--- src/rtl/dallan_cozum_denetleyici.sv ---
// Branch resolution and predictor-update scheduler: in-order branch queue,
// mispredict redirect with history restore, and predictor port arbitration.
module dallan_cozum_denetleyici #(
    parameter int DERINLIK   = 4,
    parameter int GHR_W      = 5,
    parameter int STARVE_MAX = 3
) (
    input  logic                        clk_i,
    input  logic                        rst_i,
    input  logic                        getir_dallan_gecerli_i,
    input  logic [31:0]                 getir_ps_i,
    input  logic                        getir_tahmin_atladi_i,
    input  logic [31:0]                 getir_tahmin_ps_i,
    input  logic [GHR_W-1:0]            getir_ghr_i,
    input  logic                        getir_sorgu_i,
    output logic                        getir_durdur_o,
    input  logic                        yurut_gecerli_i,
    output logic                        yurut_hazir_o,
    input  logic                        yurut_atladi_i,
    input  logic [31:0]                 yurut_hedef_ps_i,
    input  logic [31:0]                 yurut_sonraki_ps_i,
    output logic                        yanlis_tahmin_o,
    output logic [31:0]                 duzeltme_ps_o,
    output logic [GHR_W-1:0]            ghr_geri_deger_o,
    output logic                        guncelle_gecerli_o,
    output logic [31:0]                 guncelle_ps_o,
    output logic [GHR_W-1:0]            guncelle_ghr_o,
    output logic                        guncelle_atladi_o,
    output logic [$clog2(DERINLIK):0]   doluluk_o
);
    localparam int PW = $clog2(DERINLIK);
    localparam int CW = PW + 1;
    localparam int SW = $clog2(STARVE_MAX + 1);

    // Branch queue storage
    logic [31:0]      q_ps     [DERINLIK];
    logic             q_tat    [DERINLIK];
    logic [31:0]      q_tps    [DERINLIK];
    logic [GHR_W-1:0] q_ghr    [DERINLIK];
    logic [PW-1:0]    wr_ptr_reg, rd_ptr_reg;
    logic [CW-1:0]    count_reg;

    // Two-entry update FIFO
    logic [31:0]      u_ps     [2];
    logic [GHR_W-1:0] u_ghr    [2];
    logic             u_at     [2];
    logic             u_wr_reg, u_rd_reg;
    logic [1:0]       u_cnt_reg;

    logic [SW-1:0]    starve_reg;
    logic             zorla_reg;

    logic             yanlis_reg;
    logic [31:0]      duzeltme_reg;
    logic [GHR_W-1:0] ghr_geri_reg;

    logic             full, cozum_kabul, push_ok, yanlis_next, grant, u_bos;
    logic             tah_at;
    logic [31:0]      tah_ps;
    logic [GHR_W-1:0] tah_ghr;

    assign full        = (count_reg == CW'(DERINLIK));
    assign tah_at      = q_tat[rd_ptr_reg];
    assign tah_ps      = q_tps[rd_ptr_reg];
    assign tah_ghr     = q_ghr[rd_ptr_reg];
    assign u_bos       = (u_cnt_reg == 2'd0);
    assign grant       = !getir_sorgu_i || zorla_reg;

    assign yurut_hazir_o      = (u_cnt_reg != 2'd2);
    assign cozum_kabul        = yurut_gecerli_i && yurut_hazir_o && (count_reg != '0);
    assign push_ok            = getir_dallan_gecerli_i && (!full || cozum_kabul);
    assign yanlis_next        = cozum_kabul &&
                                ((yurut_atladi_i != tah_at) ||
                                 (yurut_atladi_i && tah_at && (yurut_hedef_ps_i != tah_ps)));

    assign guncelle_gecerli_o = !u_bos && grant;
    assign guncelle_ps_o      = guncelle_gecerli_o ? u_ps[u_rd_reg]  : '0;
    assign guncelle_ghr_o     = guncelle_gecerli_o ? u_ghr[u_rd_reg] : '0;
    assign guncelle_atladi_o  = guncelle_gecerli_o ? u_at[u_rd_reg]  : 1'b0;
    assign getir_durdur_o     = full || zorla_reg;
    assign doluluk_o          = count_reg;
    assign yanlis_tahmin_o    = yanlis_reg;
    assign duzeltme_ps_o      = duzeltme_reg;
    assign ghr_geri_deger_o   = ghr_geri_reg;

    // Per-entry queue write; contents need no reset since count gates them.
    for (genvar gi = 0; gi < DERINLIK; gi++) begin : g_kuyruk
        always_ff @(posedge clk_i) begin
            if (push_ok && (wr_ptr_reg == PW'(gi))) begin
                q_ps[gi]  <= getir_ps_i;
                q_tat[gi] <= getir_tahmin_atladi_i;
                q_tps[gi] <= getir_tahmin_ps_i;
                q_ghr[gi] <= getir_ghr_i;
            end
        end
    end

    always_ff @(posedge clk_i) begin
        if (cozum_kabul) begin
            u_ps[u_wr_reg]  <= q_ps[rd_ptr_reg];
            u_ghr[u_wr_reg] <= tah_ghr;
            u_at[u_wr_reg]  <= yurut_atladi_i;
        end
    end

    always_ff @(posedge clk_i) begin
        if (rst_i) begin
            wr_ptr_reg   <= '0;
            rd_ptr_reg   <= '0;
            count_reg    <= '0;
            u_wr_reg     <= 1'b0;
            u_rd_reg     <= 1'b0;
            u_cnt_reg    <= 2'd0;
            starve_reg   <= '0;
            zorla_reg    <= 1'b0;
            yanlis_reg   <= 1'b0;
            duzeltme_reg <= '0;
            ghr_geri_reg <= '0;
        end else begin
            // A mispredict flushes everything younger, including this cycle's push.
            if (yanlis_next) begin
                wr_ptr_reg <= '0;
                rd_ptr_reg <= '0;
                count_reg  <= '0;
            end else begin
                if (push_ok)
                    wr_ptr_reg <= wr_ptr_reg + PW'(1);
                if (cozum_kabul)
                    rd_ptr_reg <= rd_ptr_reg + PW'(1);
                count_reg <= count_reg + CW'(push_ok) - CW'(cozum_kabul);
            end

            if (cozum_kabul)
                u_wr_reg <= ~u_wr_reg;
            if (guncelle_gecerli_o)
                u_rd_reg <= ~u_rd_reg;
            u_cnt_reg <= u_cnt_reg + 2'(cozum_kabul) - 2'(guncelle_gecerli_o);

            if (u_bos || guncelle_gecerli_o) begin
                starve_reg <= '0;
                zorla_reg  <= 1'b0;
            end else if (starve_reg == SW'(STARVE_MAX - 1)) begin
                starve_reg <= '0;
                zorla_reg  <= 1'b1;
            end else begin
                starve_reg <= starve_reg + SW'(1);
                zorla_reg  <= 1'b0;
            end

            yanlis_reg   <= yanlis_next;
            duzeltme_reg <= yanlis_next ? (yurut_atladi_i ? yurut_hedef_ps_i : yurut_sonraki_ps_i) : '0;
            ghr_geri_reg <= yanlis_next ? {tah_ghr[GHR_W-2:0], yurut_atladi_i} : '0;
        end
    end
endmodule
--- config.mk ---
export PLATFORM = asap7
export DESIGN_NAME = dallan_cozum_denetleyici
export DESIGN_NICKNAME = d
export VERILOG_FILES = /design/src/rtl/dallan_cozum_denetleyici.sv
export SDC_FILE = /design/constraint.sdc
export NUM_CORES = 1
export LEC_CHECK = 0
export BUFFER_PORTS_ARGS = -buffer_cell BUFx4_ASAP7_75t_R
export CORE_UTILIZATION = 60
export CORNER = WC
export DETAILED_ROUTE_END_ITERATION = 10
export PLACE_DENSITY = 0.86
export SLEW_MARGIN = 5
export SYNTH_ARGS = -nofsm -noshare
export SYNTH_HDL_FRONTEND = slang
export SYNTH_SLANG_ARGS = --single-unit
--- constraint.sdc ---
# times in ps, capacitances in fF
create_clock -name clk_i -period 690 [get_ports clk_i]
set_input_delay 34.5 -clock clk_i [delete_from_list [all_inputs] [get_ports clk_i]]
set_output_delay 34.5 -clock clk_i [all_outputs]
set_load 2 [all_outputs]
# Word-level counts from Yosys, hierarchy flattened
# Memories as Yosys holds them, arrays and structs flattened. A register that Yosys moved wholly into a read port is not among the register bits.
# Index checks and enable logic that the tools add are counted.
# classes
reduce_logical	38
muxes	65
bitwise	3
eq_ne	8
add_sub_neg	7
# ops
cell	n
$mux 32	8
$reduce_or 32->1	6
$mux 2	20
$mux 1	33
$ne 32x32->1	1
$mux 5	4
$reduce_or 5->1	3
$logic_and 1x1->1	11
$add 2x1->2 const B	3
$eq 2x2->1 const B	3
$reduce_or 2->1	3
$logic_or 1x1->1	5
$logic_not 2->1	2
$add 3x1->3	1
$eq 3x3->1 const B	1
$logic_not 1->1	3
$not 1->1	3
$reduce_bool 3->1	1
$reduce_or 1->1	3
$reduce_or 3->1	1
$sub 3x1->3	1
$add 2x1->2	1
$eq 2x1->1 const B	1
$ne 2x2->1 const B	1
other kinds (2)	2
# totals
memories	7
inputBits	140
register_bits	52
elab_cells	139
mem_bits_rw	356
# mem_list
memory	depth	width	read_ports	rd_clocked_by_memory_dff	write_ports	line	rtl
q_ps	4	32	1	1	1	36	logic [31:0] q_ps [DERINLIK];
q_tps	4	32	1	1	1	38	logic [31:0] q_tps [DERINLIK];
u_ps	2	32	1	1	1	44	logic [31:0] u_ps [2];
q_ghr	4	5	1	1	1	39	logic [GHR_W-1:0] q_ghr [DERINLIK];
u_ghr	2	5	1	1	1	45	logic [GHR_W-1:0] u_ghr [2];
q_tat	4	1	1	1	1	37	logic q_tat [DERINLIK];
+1 memories	--	--	--	--	--	--	

# Longest topological paths before layout
# Gate-level depths: netlist of the first run.
# logic_depth
word_depth	12
ltp_mapped	12
ltp_nobuf	10

# Worst setup path after synthesis of the first run
# No wires, ideal clock.
# synth_path
kind	register -> register
from	register with a tool-made name
to	register with a tool-made name
required_time_ps	660.2
path_slack_ps	99.9
stages_incl_launch_ff	12
arrival_ps	560.2
path_buffers	4
setup_ps	29.8
path_cell_list	DFFHQNx1 > INVx2 > BUFx3 > BUFx2 > AOI211x1 > AO21x1 > AO21x1 > OR5x1 > OR4x1 > BUFx3 > BUFx3 > OAI21x1

==> results of run 1 <==
## logic make-up after synthesis
kind of cell,count (synthesis)
XOR/XNOR,27
AO/OA/AOI/OAI,738
buffers and inverters,385
adder cells (fa/ha/maj),1
AND/OR/NAND/NOR,679
flip-flops,411
## worst min-delay path, cell delays in order
cell,delay [ps]
BUFx2,23
BUFx4,37
BUFx2,33
AO21x1,32
## cells in the final DEF (no fill, tap or decap), drive strengths merged
| master | n |
|---|---|
| XNOR2 | 26 |
| NOR2 | 290 |
| AO32 | 1 |
| OA211 | 110 |
| AOI22 | 1 |
| AO222 | 1 |
| AO22 | 2 |
| NOR3 | 7 |
| AO221 | 4 |
| OR3 | 13 |
| AND2 | 86 |
| INV | 180 |
| AND5 | 2 |
| DFFHQN | 411 |
| NAND3 | 10 |
| OR2 | 50 |
| OA21 | 122 |
| OA33 | 1 |
| AOI211 | 8 |
| OAI22 | 3 |
| AND3 | 49 |
| OR5 | 6 |
| AO21 | 425 |
| AOI21 | 8 |
| XOR2 | 1 |
| BUF | 553 |
| OR4 | 3 |
| OAI21 | 52 |
| FA | 1 |
| AND4 | 4 |
| NAND2 | 159 |
## layout make-up
cell class | count | area, sq um
clock buffer | 34 | 8.86
inverter | 175 | 7.76
multi-input combinational | 1445 | 138
sequential | 411 | 120
fill | 2179 | 135
clock inverter | 5 | 0.510
tap | 158 | 4.61
timing repair buffer | 519 | 45.7
## layer usage
| layer | global-route usage [%] | wire [um] | up-vias |
|---|---|---|---|
| M1 | - | - | 8011 |
| M2 | 31.5 | 2290 | 10700 |
| M3 | 24.2 | 2740 | 1254 |
| M4 | 3.00 | 721 | 179 |
| M5 | 2.57 | 191 | 2 |
| M6 | 0 | 3 | 0 |
| M7 | 0 | 0 | - |
## stage by stage
| stage | total power [W] | instances |
|---|---|---|
| 2_1_floorplan | 0.00219 | 2241 |
| 3_3_place_gp | 0.00233 | 2454 |
| 3_5_place_dp | 0.00235 | 2454 |
| 4_1_cts | 0.00278 | 2732 |
| 5_1_grt | 0.00288 | 2747 |
| 6_report | 0.00279 | 2747 |
## power by group through the flow
stage | combinational (W) | clock (W) | sequential [W]
floorplan | 0.000986 | 0 | 0.00121
global placement | 0.00110 | 0 | 0.00123
detailed placement | 0.00112 | 0 | 0.00124
CTS | 0.00116 | 0.000403 | 0.00122
global route | 0.00123 | 0.000419 | 0.00123
finish | 0.00117 | 0.000402 | 0.00122
## how the worst max path moves through the flow
stage | start | to | slack, ps
final | flop | yanlis_tahmin_o | 13
after global placement | flop | yanlis_tahmin_o | 22
after global routing | flop | yanlis_tahmin_o | 1
after detailed placement | flop | yanlis_tahmin_o | 13
after CTS | flop | yanlis_tahmin_o | 7
after floorplan | flop | flop | 100
## repair_timing
action                                 4_1_cts  5_1_grt
resized for setup                            0        1
hold buffers                               239       15
endpoints found under the hold margin      322       29
setup endpoints to repair                    0        1
==> flow_summary.toml, run 1 <==
[critical_path]
crit_arrival_ps = 803
critical_path.top_delay_family = "simple AND/OR/NAND/NOR gates"
crit_cells = 9
max_stage_delay_ps = 118
critPathLaunchType = "flop"
path_cells = "BUFx10 > BUFx2 > OA211x2 > OA21x2 > OR5x1 > OR4x1 > OR4x1 > BUFx6f > OA211x2"
rr_worst_depth = 9
crit_type = "flop to flop"
critPathMaxFanout = 46
r2r_setup_slack_ps = 13
cpMaxStageDelayCell = "DFFHQNx3"
required_ps = 816
crit_buf_inv = 3
endpoint_kind = "flop"
rr_endpoint = "yanlis_tahmin_o"

[sta]
hold_ws_ps = 2.92
finalCritPeriodShare_pct = 98.1
fmax_mhz = 1480
fin_crit_ps = 677
layout_setup_ws_ps = 13.0
slew_violations = 0
hold_viol = 0
finClkSkew_ps = 16.2
setup_tns_ps = 0
grt_setup_unrepaired = "false"
tightest_slew_ps = 260
slew_headroom_pct = 18.7
final-setup-viol-count = 0

[yosys]
synthXorXnorAreaFrac_pct = 1.54
yosys.cell_types.count = 35
synthAdderAreaFrac_pct = 0.0725
synth_comb_area_leader = "compound AO/OA/AOI/OAI gates"
synth_top_cells_by_count = "425 x AO21x1, 411 x DFFHQNx1, 290 x NOR2x1"
synth_nets = 2382
syn_area_per_cell_sq_um = 0.126
synth.most_common_cell = "AO21x1"
yosysWarnings = 1
synth_largest_area_cell = "DFFHQNx1"
synth_seq_cells = 411
netlist.area_leader.share_pct = 42.6
yosys-top-cells-area = "DFFHQNx1 43%, AO21x1 13%, NOR2x1 9.0%, BUFx2 5.2%, NAND2x1 4.9%"
ys.flop_type = "DFFHQNx1"
netlist_area_sq_um = 282
synthSimpleGateAreaFrac_pct = 21.7
seq_area_frac_synth_pct = 42.6
synth_compound_area_share_pct = 25.8
syn_inst = 2241
synthArstFlopShare_pct = 0

[cts]
numCtsBuffers = 23
cts_root_buf = "BUFx8"
postCtsSetupBuffers = 0
cts_tree = "done"
clockBufferDepth = 3
clkTransAtPathRegs_ps = 25
clk_latency_ps = 138
cts.sink_count = 411
cts_max_level = 1

[power_and_ir_drop]
powerDensity_nw_per_um2 = 8560
leakage_nw = 4050
seqPwrFrac_pct = 43.7
p_sw_w = 0.000877
combPwrFrac_pct = 41.9
swShare_pct = 31.5
ir_drop_mv = 4.98
power_frac_clock_pct = 14.4
p_int_w = 0.00191

[drt]
routed_wl_mm = 5.95
drc = 0
ant_nets = 0
wl_per_cell_um = 2.17
dr.pass1.iters = 4
via_per_inst = 7.34
vias = 20200
drt_iter0_drc = 546

[die]
std_cell_rows = 79
start_util_pct = 61.1
core_sq_um = 461
die_x_um = 23.7
die_area_sq_um = 560
die_h_um = 23.7
io_pins = 222

[hold_path]
holdPathStages = 4
hold_path_class = "input pin to flop"
holdPathEnd = "q_tps[2][19]"
hp-start = "getir_tahmin_ps_i[19]"

[finish]
diodes = 0
final_area_sq_um = 326
fin_nets = 2716
final_core_util_pct = 70.7
top_regs = "q_ps: 128 flops, q_tps: 128 flops, u_ps: 64 flops"
drive_gt1_share_pct = 37.2
area_delta_synth_final_pct = 15.7

[placed_design]
io_buffers = 221
placed_area_sq_um = 298
routabilityCongestion = 0.588
hpwl_mm = 4.04
dp_slack_ps = 13.0

[flow_run]
cap_violations = 0

[global_routing]
grt_max_degree = 91
grt_pass1_vias = 18500
grt.total_usage_pct = 12.5
grt_pass1_wl_mm = 9.31
grt_overflow = 0

[outcome]
outcome = "completed"
(Power assumes the default switching activity.)
==> inputs of run 2 (changes only) <==
- CTS_BUF_LIST: default -> BUFx4_ASAP7_75t_R BUFx8_ASAP7_75t_R BUFx16f_ASAP7_75t_R
- clock period: 690 -> 790 ps (I/O delays scaled with it)
==> run 2 against run 1 <==
  * Cell count down 2.9%
  * Non-clock buffer count down 81
  * Total power down 14%
  * Die area unchanged
  * Critical endpoint unchanged
==> flow_summary.toml, run 2 (synthesis results as in run 1) <==
[sta]
slew_violations = 0
finalCritPeriodShare_pct = 94.8
fmax_mhz = 1340
fin_crit_ps = 749
setup_tns_ps = 0
slew_headroom_pct = 11.8
hold_viol = 0
tightest_slew_ps = 282
grt_setup_unrepaired = "false"
finClkSkew_ps = 13.3
final-setup-viol-count = 0

[drt]
m2_length_mm = 2.29
routed_wl_mm = 5.85
drt_iter0_drc = 619
vias = 19700
wl_m4_um = 684
m3_length_mm = 2.68
wl_per_cell_um = 2.19
ant_nets = 0
via_per_inst = 7.39
dr.pass1.iters = 4
drc = 0

[critical_path]
crit_type = "flop to flop"
critPathMaxFanout = 46
required_ps = 912
critical_path.top_delay_family = "simple AND/OR/NAND/NOR gates"
critPathLaunchType = "flop"
path_common_cell = "BUFx3"
max_stage_delay_ps = 145
cpMaxStageDelayCell = "DFFHQNx3"
path_cells = "BUFx3 > AND2x2 > AO21x1 > XNOR2x2 > AO221x1 > OR5x1 > OR4x1 > BUFx3 > OA211x2"
crit_buf_inv = 2
crit_arrival_ps = 871
endpoint_kind = "flop"

[global_routing]
grt_pass1_wl_mm = 9.27
grt_pass1_vias = 18300
grt_max_degree = 67
grt_overflow = 0
grt.total_usage_pct = 12.5

[cts]
cts_tree = "done"
cts_root_buf = "BUFx8"
numCtsBuffers = 23
clk_latency_ps = 133
hold_buffers = 176
cts.sink_count = 411
clockBufferDepth = 3
cts_resized = 0
clkTransAtPathRegs_ps = 23
cts_max_level = 1
postCtsSetupBuffers = 0

[finish]
drive_gt1_share_pct = 35.2
area_delta_synth_final_pct = 13.4
fin_nets = 2635
diodes = 0
top_regs = "q_ps: 128 flops, q_tps: 128 flops, u_ps: 64 flops"
final_common_cell = "AO21x1"
final_core_util_pct = 69.3
final_cell_mix = "425 x AO21x1, 408 x DFFHQNx1, 290 x NOR2x1"
final_area_sq_um = 319
final.fill_count = 2248

[power_and_ir_drop]
swShare_pct = 31.6
leakage_nw = 3940
powerDensity_nw_per_um2 = 7500
p_sw_w = 0.000755
combPwrFrac_pct = 41.2
seqPwrFrac_pct = 44.7
ir_drop_mv = 3.98
p_int_w = 0.00163
power_frac_clock_pct = 14.1

[hold_path]
hold_path_class = "input pin to flop"

[flow_run]
cap_violations = 0

[die]
die_area_sq_um = 560
start_util_pct = 61.1
core_sq_um = 461
io_pins = 222
die_h_um = 23.7
die_x_um = 23.7
std_cell_rows = 79

[placed_design]
placed_area_sq_um = 297
hpwl_mm = 4.07
routabilityCongestion = 0.584
io_buffers = 221

[outcome]
outcome = "completed"
==> run 2: cell types whose count changed in the layout (fill, tap and decap cells not counted), moves of 2 or more <==
cell,previous run,this run
BUFx8,3,8
BUFx4,221,228
BUFx6f,11,4
BUFx10,3,0
INVx3,3,1
BUFx24,2,0
INVx2,2,6
BUFx4f,3,0
BUFx2,273,191
BUFx3,9,13
==> run 2: metal layers <==
layer  vias up  GRT usage, %  share of wire (%)
M6           0        0.0550              0.034
M5           2          2.75                3.3
M3        1153          23.8                 46
M1        7850             -                  -
M2       10500          31.8                 39
M7           -        0.0100                  0
M4         180          2.69                 12
==> run 2: final timing paths <==
kind              slack, ps           from              end  cells past startpoint
hold reg to reg          94  starve_reg[1]    starve_reg[0]                      1
setup reg to reg         41           flop  yanlis_tahmin_o                      9
hold / removal            7  getir_sorgu_i        zorla_reg                      4
setup / recovery         41           flop  yanlis_tahmin_o                      9
==> run 2: metrics by stage <==
stage | hold slack [ps] | instances | setup WS [ps] | total power (W)
6_report | 7.21 | 2667 | 41.2 | 0.00239
5_1_grt | 1.29 | 2667 | 18.2 | 0.00247
4_1_cts | 0.690 | 2667 | 52.7 | 0.00239
3_5_place_dp | 91.5 | 2451 | 60.5 | 0.00205
3_3_place_gp | 88.0 | 2451 | 63.0 | 0.00203
2_1_floorplan | 52.2 | 2241 | 200 | 0.00192
==> run 2: worst min-delay path: stages <==
cell,delay (ps)
BUFx2,24
BUFx4,40
AND4x1,31
AND3x1,27
==> run 2: power groups by stage <==
stage          registers [W]  logic (W)  clock network, W
5_1_grt              0.00108    0.00104          0.000354
2_1_floorplan        0.00106   0.000862                 0
4_1_cts              0.00107   0.000981          0.000339
6_report             0.00107   0.000986          0.000338
3_5_place_dp         0.00108   0.000964                 0
3_3_place_gp         0.00108   0.000950                 0
==> run 2: layout make-up <==
cell class              instances  area (sq um)  share of cell area, %
well taps                     158          4.61                   1.44
flip-flops and latches        411           120                   37.6
inverters                     175          7.76                   2.43
repair buffers                438          39.2                   12.3
clock inverters                 5         0.612                  0.192
multi-input cells            1445           138                   43.4
clock buffers                  35          8.53                   2.67
==> inputs of run 3 (changes only) <==
- REMOVE_ABC_BUFFERS: default -> 1
- SKIP_CTS_REPAIR_TIMING: default -> 1
- SLEW_MARGIN: 5 -> 20
==> run 3 against run 2 <==
  * Register-to-register slack improved by 9.6 ps
  * Clock-buffer cell count fell by 3
  * Highest routed layer is now M5
  * Maximum frequency is 1.3% higher
  * Clock skew rose by 2.0 ps
  * Critical path depth unchanged
  * Via count is 0.56% higher
  * Setup slack better by 9.6 ps
  * Hold slack worse by 3.8 ps
==> flow_summary.toml, run 3 (synthesis results as in run 1) <==
[global_routing]
grt_pass1_wl_mm = 8.79
grt.total_usage_pct = 11.8
grt_pass1_vias = 17900
grt_overflow = 0
grt_max_degree = 85

[hold_path]
hold_path_class = "input pin to flop"
holdPathStages = 4
holdPathEnd = "duzeltme_ps_o[0]"
hp-start = "yurut_sonraki_ps_i[0]"

[power_and_ir_drop]
total_power_w = 0.00239
powerDensity_nw_per_um2 = 7450
leakage_nw = 4020
ir_drop_mv = 4.46

[finish]
final_core_util_pct = 69.6
final.fill_count = 2183
final_cell_mix = "425 x AO21x1, 408 x DFFHQNx1, 290 x NOR2x1"
final_common_cell = "AO21x1"
diodes = 0
fin_nets = 2631
top_regs = "q_ps: 128 flops, q_tps: 128 flops, u_ps: 64 flops"
area_delta_synth_final_pct = 14.0
drive_gt1_share_pct = 35.1

[sta]
finClkSkew_ps = 15.3
final-setup-viol-count = 0
layout_setup_ws_ps = 50.8
slew_headroom_pct = 23.1
hold_viol = 0
hold_ws_ps = 3.45
grt_setup_unrepaired = "false"
fin_crit_ps = 739
fmax_mhz = 1350
tightest_slew_ps = 246
slew_violations = 0
finalCritPeriodShare_pct = 93.6

[drt]
dr.pass1.iters = 6
via_per_inst = 7.44
m3_length_mm = 2.85
wl_per_cell_um = 2.15
m2_length_mm = 2.05
vias = 19800
drt_iter0_drc = 435
routed_wl_mm = 5.73
drc = 0
ant_nets = 0
wl_m4_um = 642

[critical_path]
critPathMaxFanout = 73
crit_type = "flop to flop"
rr_worst_depth = 9
rr_endpoint = "yanlis_tahmin_o"
endpoint_kind = "flop"
crit_arrival_ps = 862
r2r_setup_slack_ps = 51
critPathLaunchType = "flop"
required_ps = 912

[placed_design]
routabilityCongestion = 0.584
io_buffers = 221
hpwl_mm = 3.67
dp_slack_ps = 74.3

[cts]
cts_root_buf = "BUFx8"
cts_max_level = 1
cts_tree = "done"
cts.sink_count = 411
clkTransAtPathRegs_ps = 25
clk_latency_ps = 136
clockBufferDepth = 3
numCtsBuffers = 22

[die]
die_x_um = 23.7
die_area_sq_um = 560
io_pins = 222
std_cell_rows = 79
die_h_um = 23.7
start_util_pct = 61.1
core_sq_um = 461

[outcome]
outcome = "completed"

[flow_run]
cap_violations = 0
-- run 3: cell count changes in the layout (fill, tap and decap cells not counted), sizes merged --
cell / change
BUF: -6
INV: +3
CKINVDC: -1
-- run 3: through the flow --
step / TNS [ps] / instance area (sq um) / instances
after CTS: 0 / 306 / 2481
after global routing: 0 / 321 / 2663
after global placement: 0 / 297 / 2442
after floorplan: -210180 / 266 / 2031
final: 0 / 321 / 2663
after detailed placement: 0 / 297 / 2442
-- run 3: final cells by class --
type | count | area (sq um) | area share [%]
Clock buffer | 32 | 8.51 | 2.65
Sequential cell | 411 | 120 | 37.4
Timing Repair Buffer | 435 | 41.1 | 12.8
Multi-Input combinational cell | 1445 | 138 | 43.1
Inverter | 175 | 7.80 | 2.43
Clock inverter | 7 | 0.467 | 0.145
Tap cell | 158 | 4.61 | 1.44
-- run 3: power breakdown --
part / internal (W) / switching (W)
combinational: 0.000564 / 0.000427
sequential: 0.000902 / 0.000155
clock: 0.000179 / 0.000161
total: 0.00164 / 0.000743
-- run 3: worst max-delay path by stage --
| stage | start | endpoint | slack, ps |
|---|---|---|---|
| 2_1_floorplan | flop | yanlis_tahmin_o | -1585 |
| 3_3_place_gp | flop | yanlis_tahmin_o | 75 |
| 3_5_place_dp | flop | yanlis_tahmin_o | 74 |
| 4_1_cts | flop | yanlis_tahmin_o | 66 |
| 5_1_grt | flop | yanlis_tahmin_o | 40 |
| 6_report | flop | yanlis_tahmin_o | 51 |
-- run 3: worst max-delay path, cell delays in order, from the launching register on --
cell and delay, ps:
DFFHQNx3 125, BUFx5 98, AND2x2 64, AO21x1 40, AO22x1 42, OR5x1 72, OR4x1 53, OR4x1 69
BUFx3 66, OA211x2 70
-- run 3: routing by layer --
| layer | part of all wire, % | track usage, % | vias to the layer above |
|---|---|---|---|
| M7 | 0 | 0 | - |
| M6 | 0 | 0 | 0 |
| M5 | 3.2 | 2.39 | 0 |
| M4 | 11 | 3.41 | 158 |
| M3 | 50 | 25.0 | 1144 |
| M2 | 36 | 26.4 | 10700 |
| M1 | - | - | 7842 |
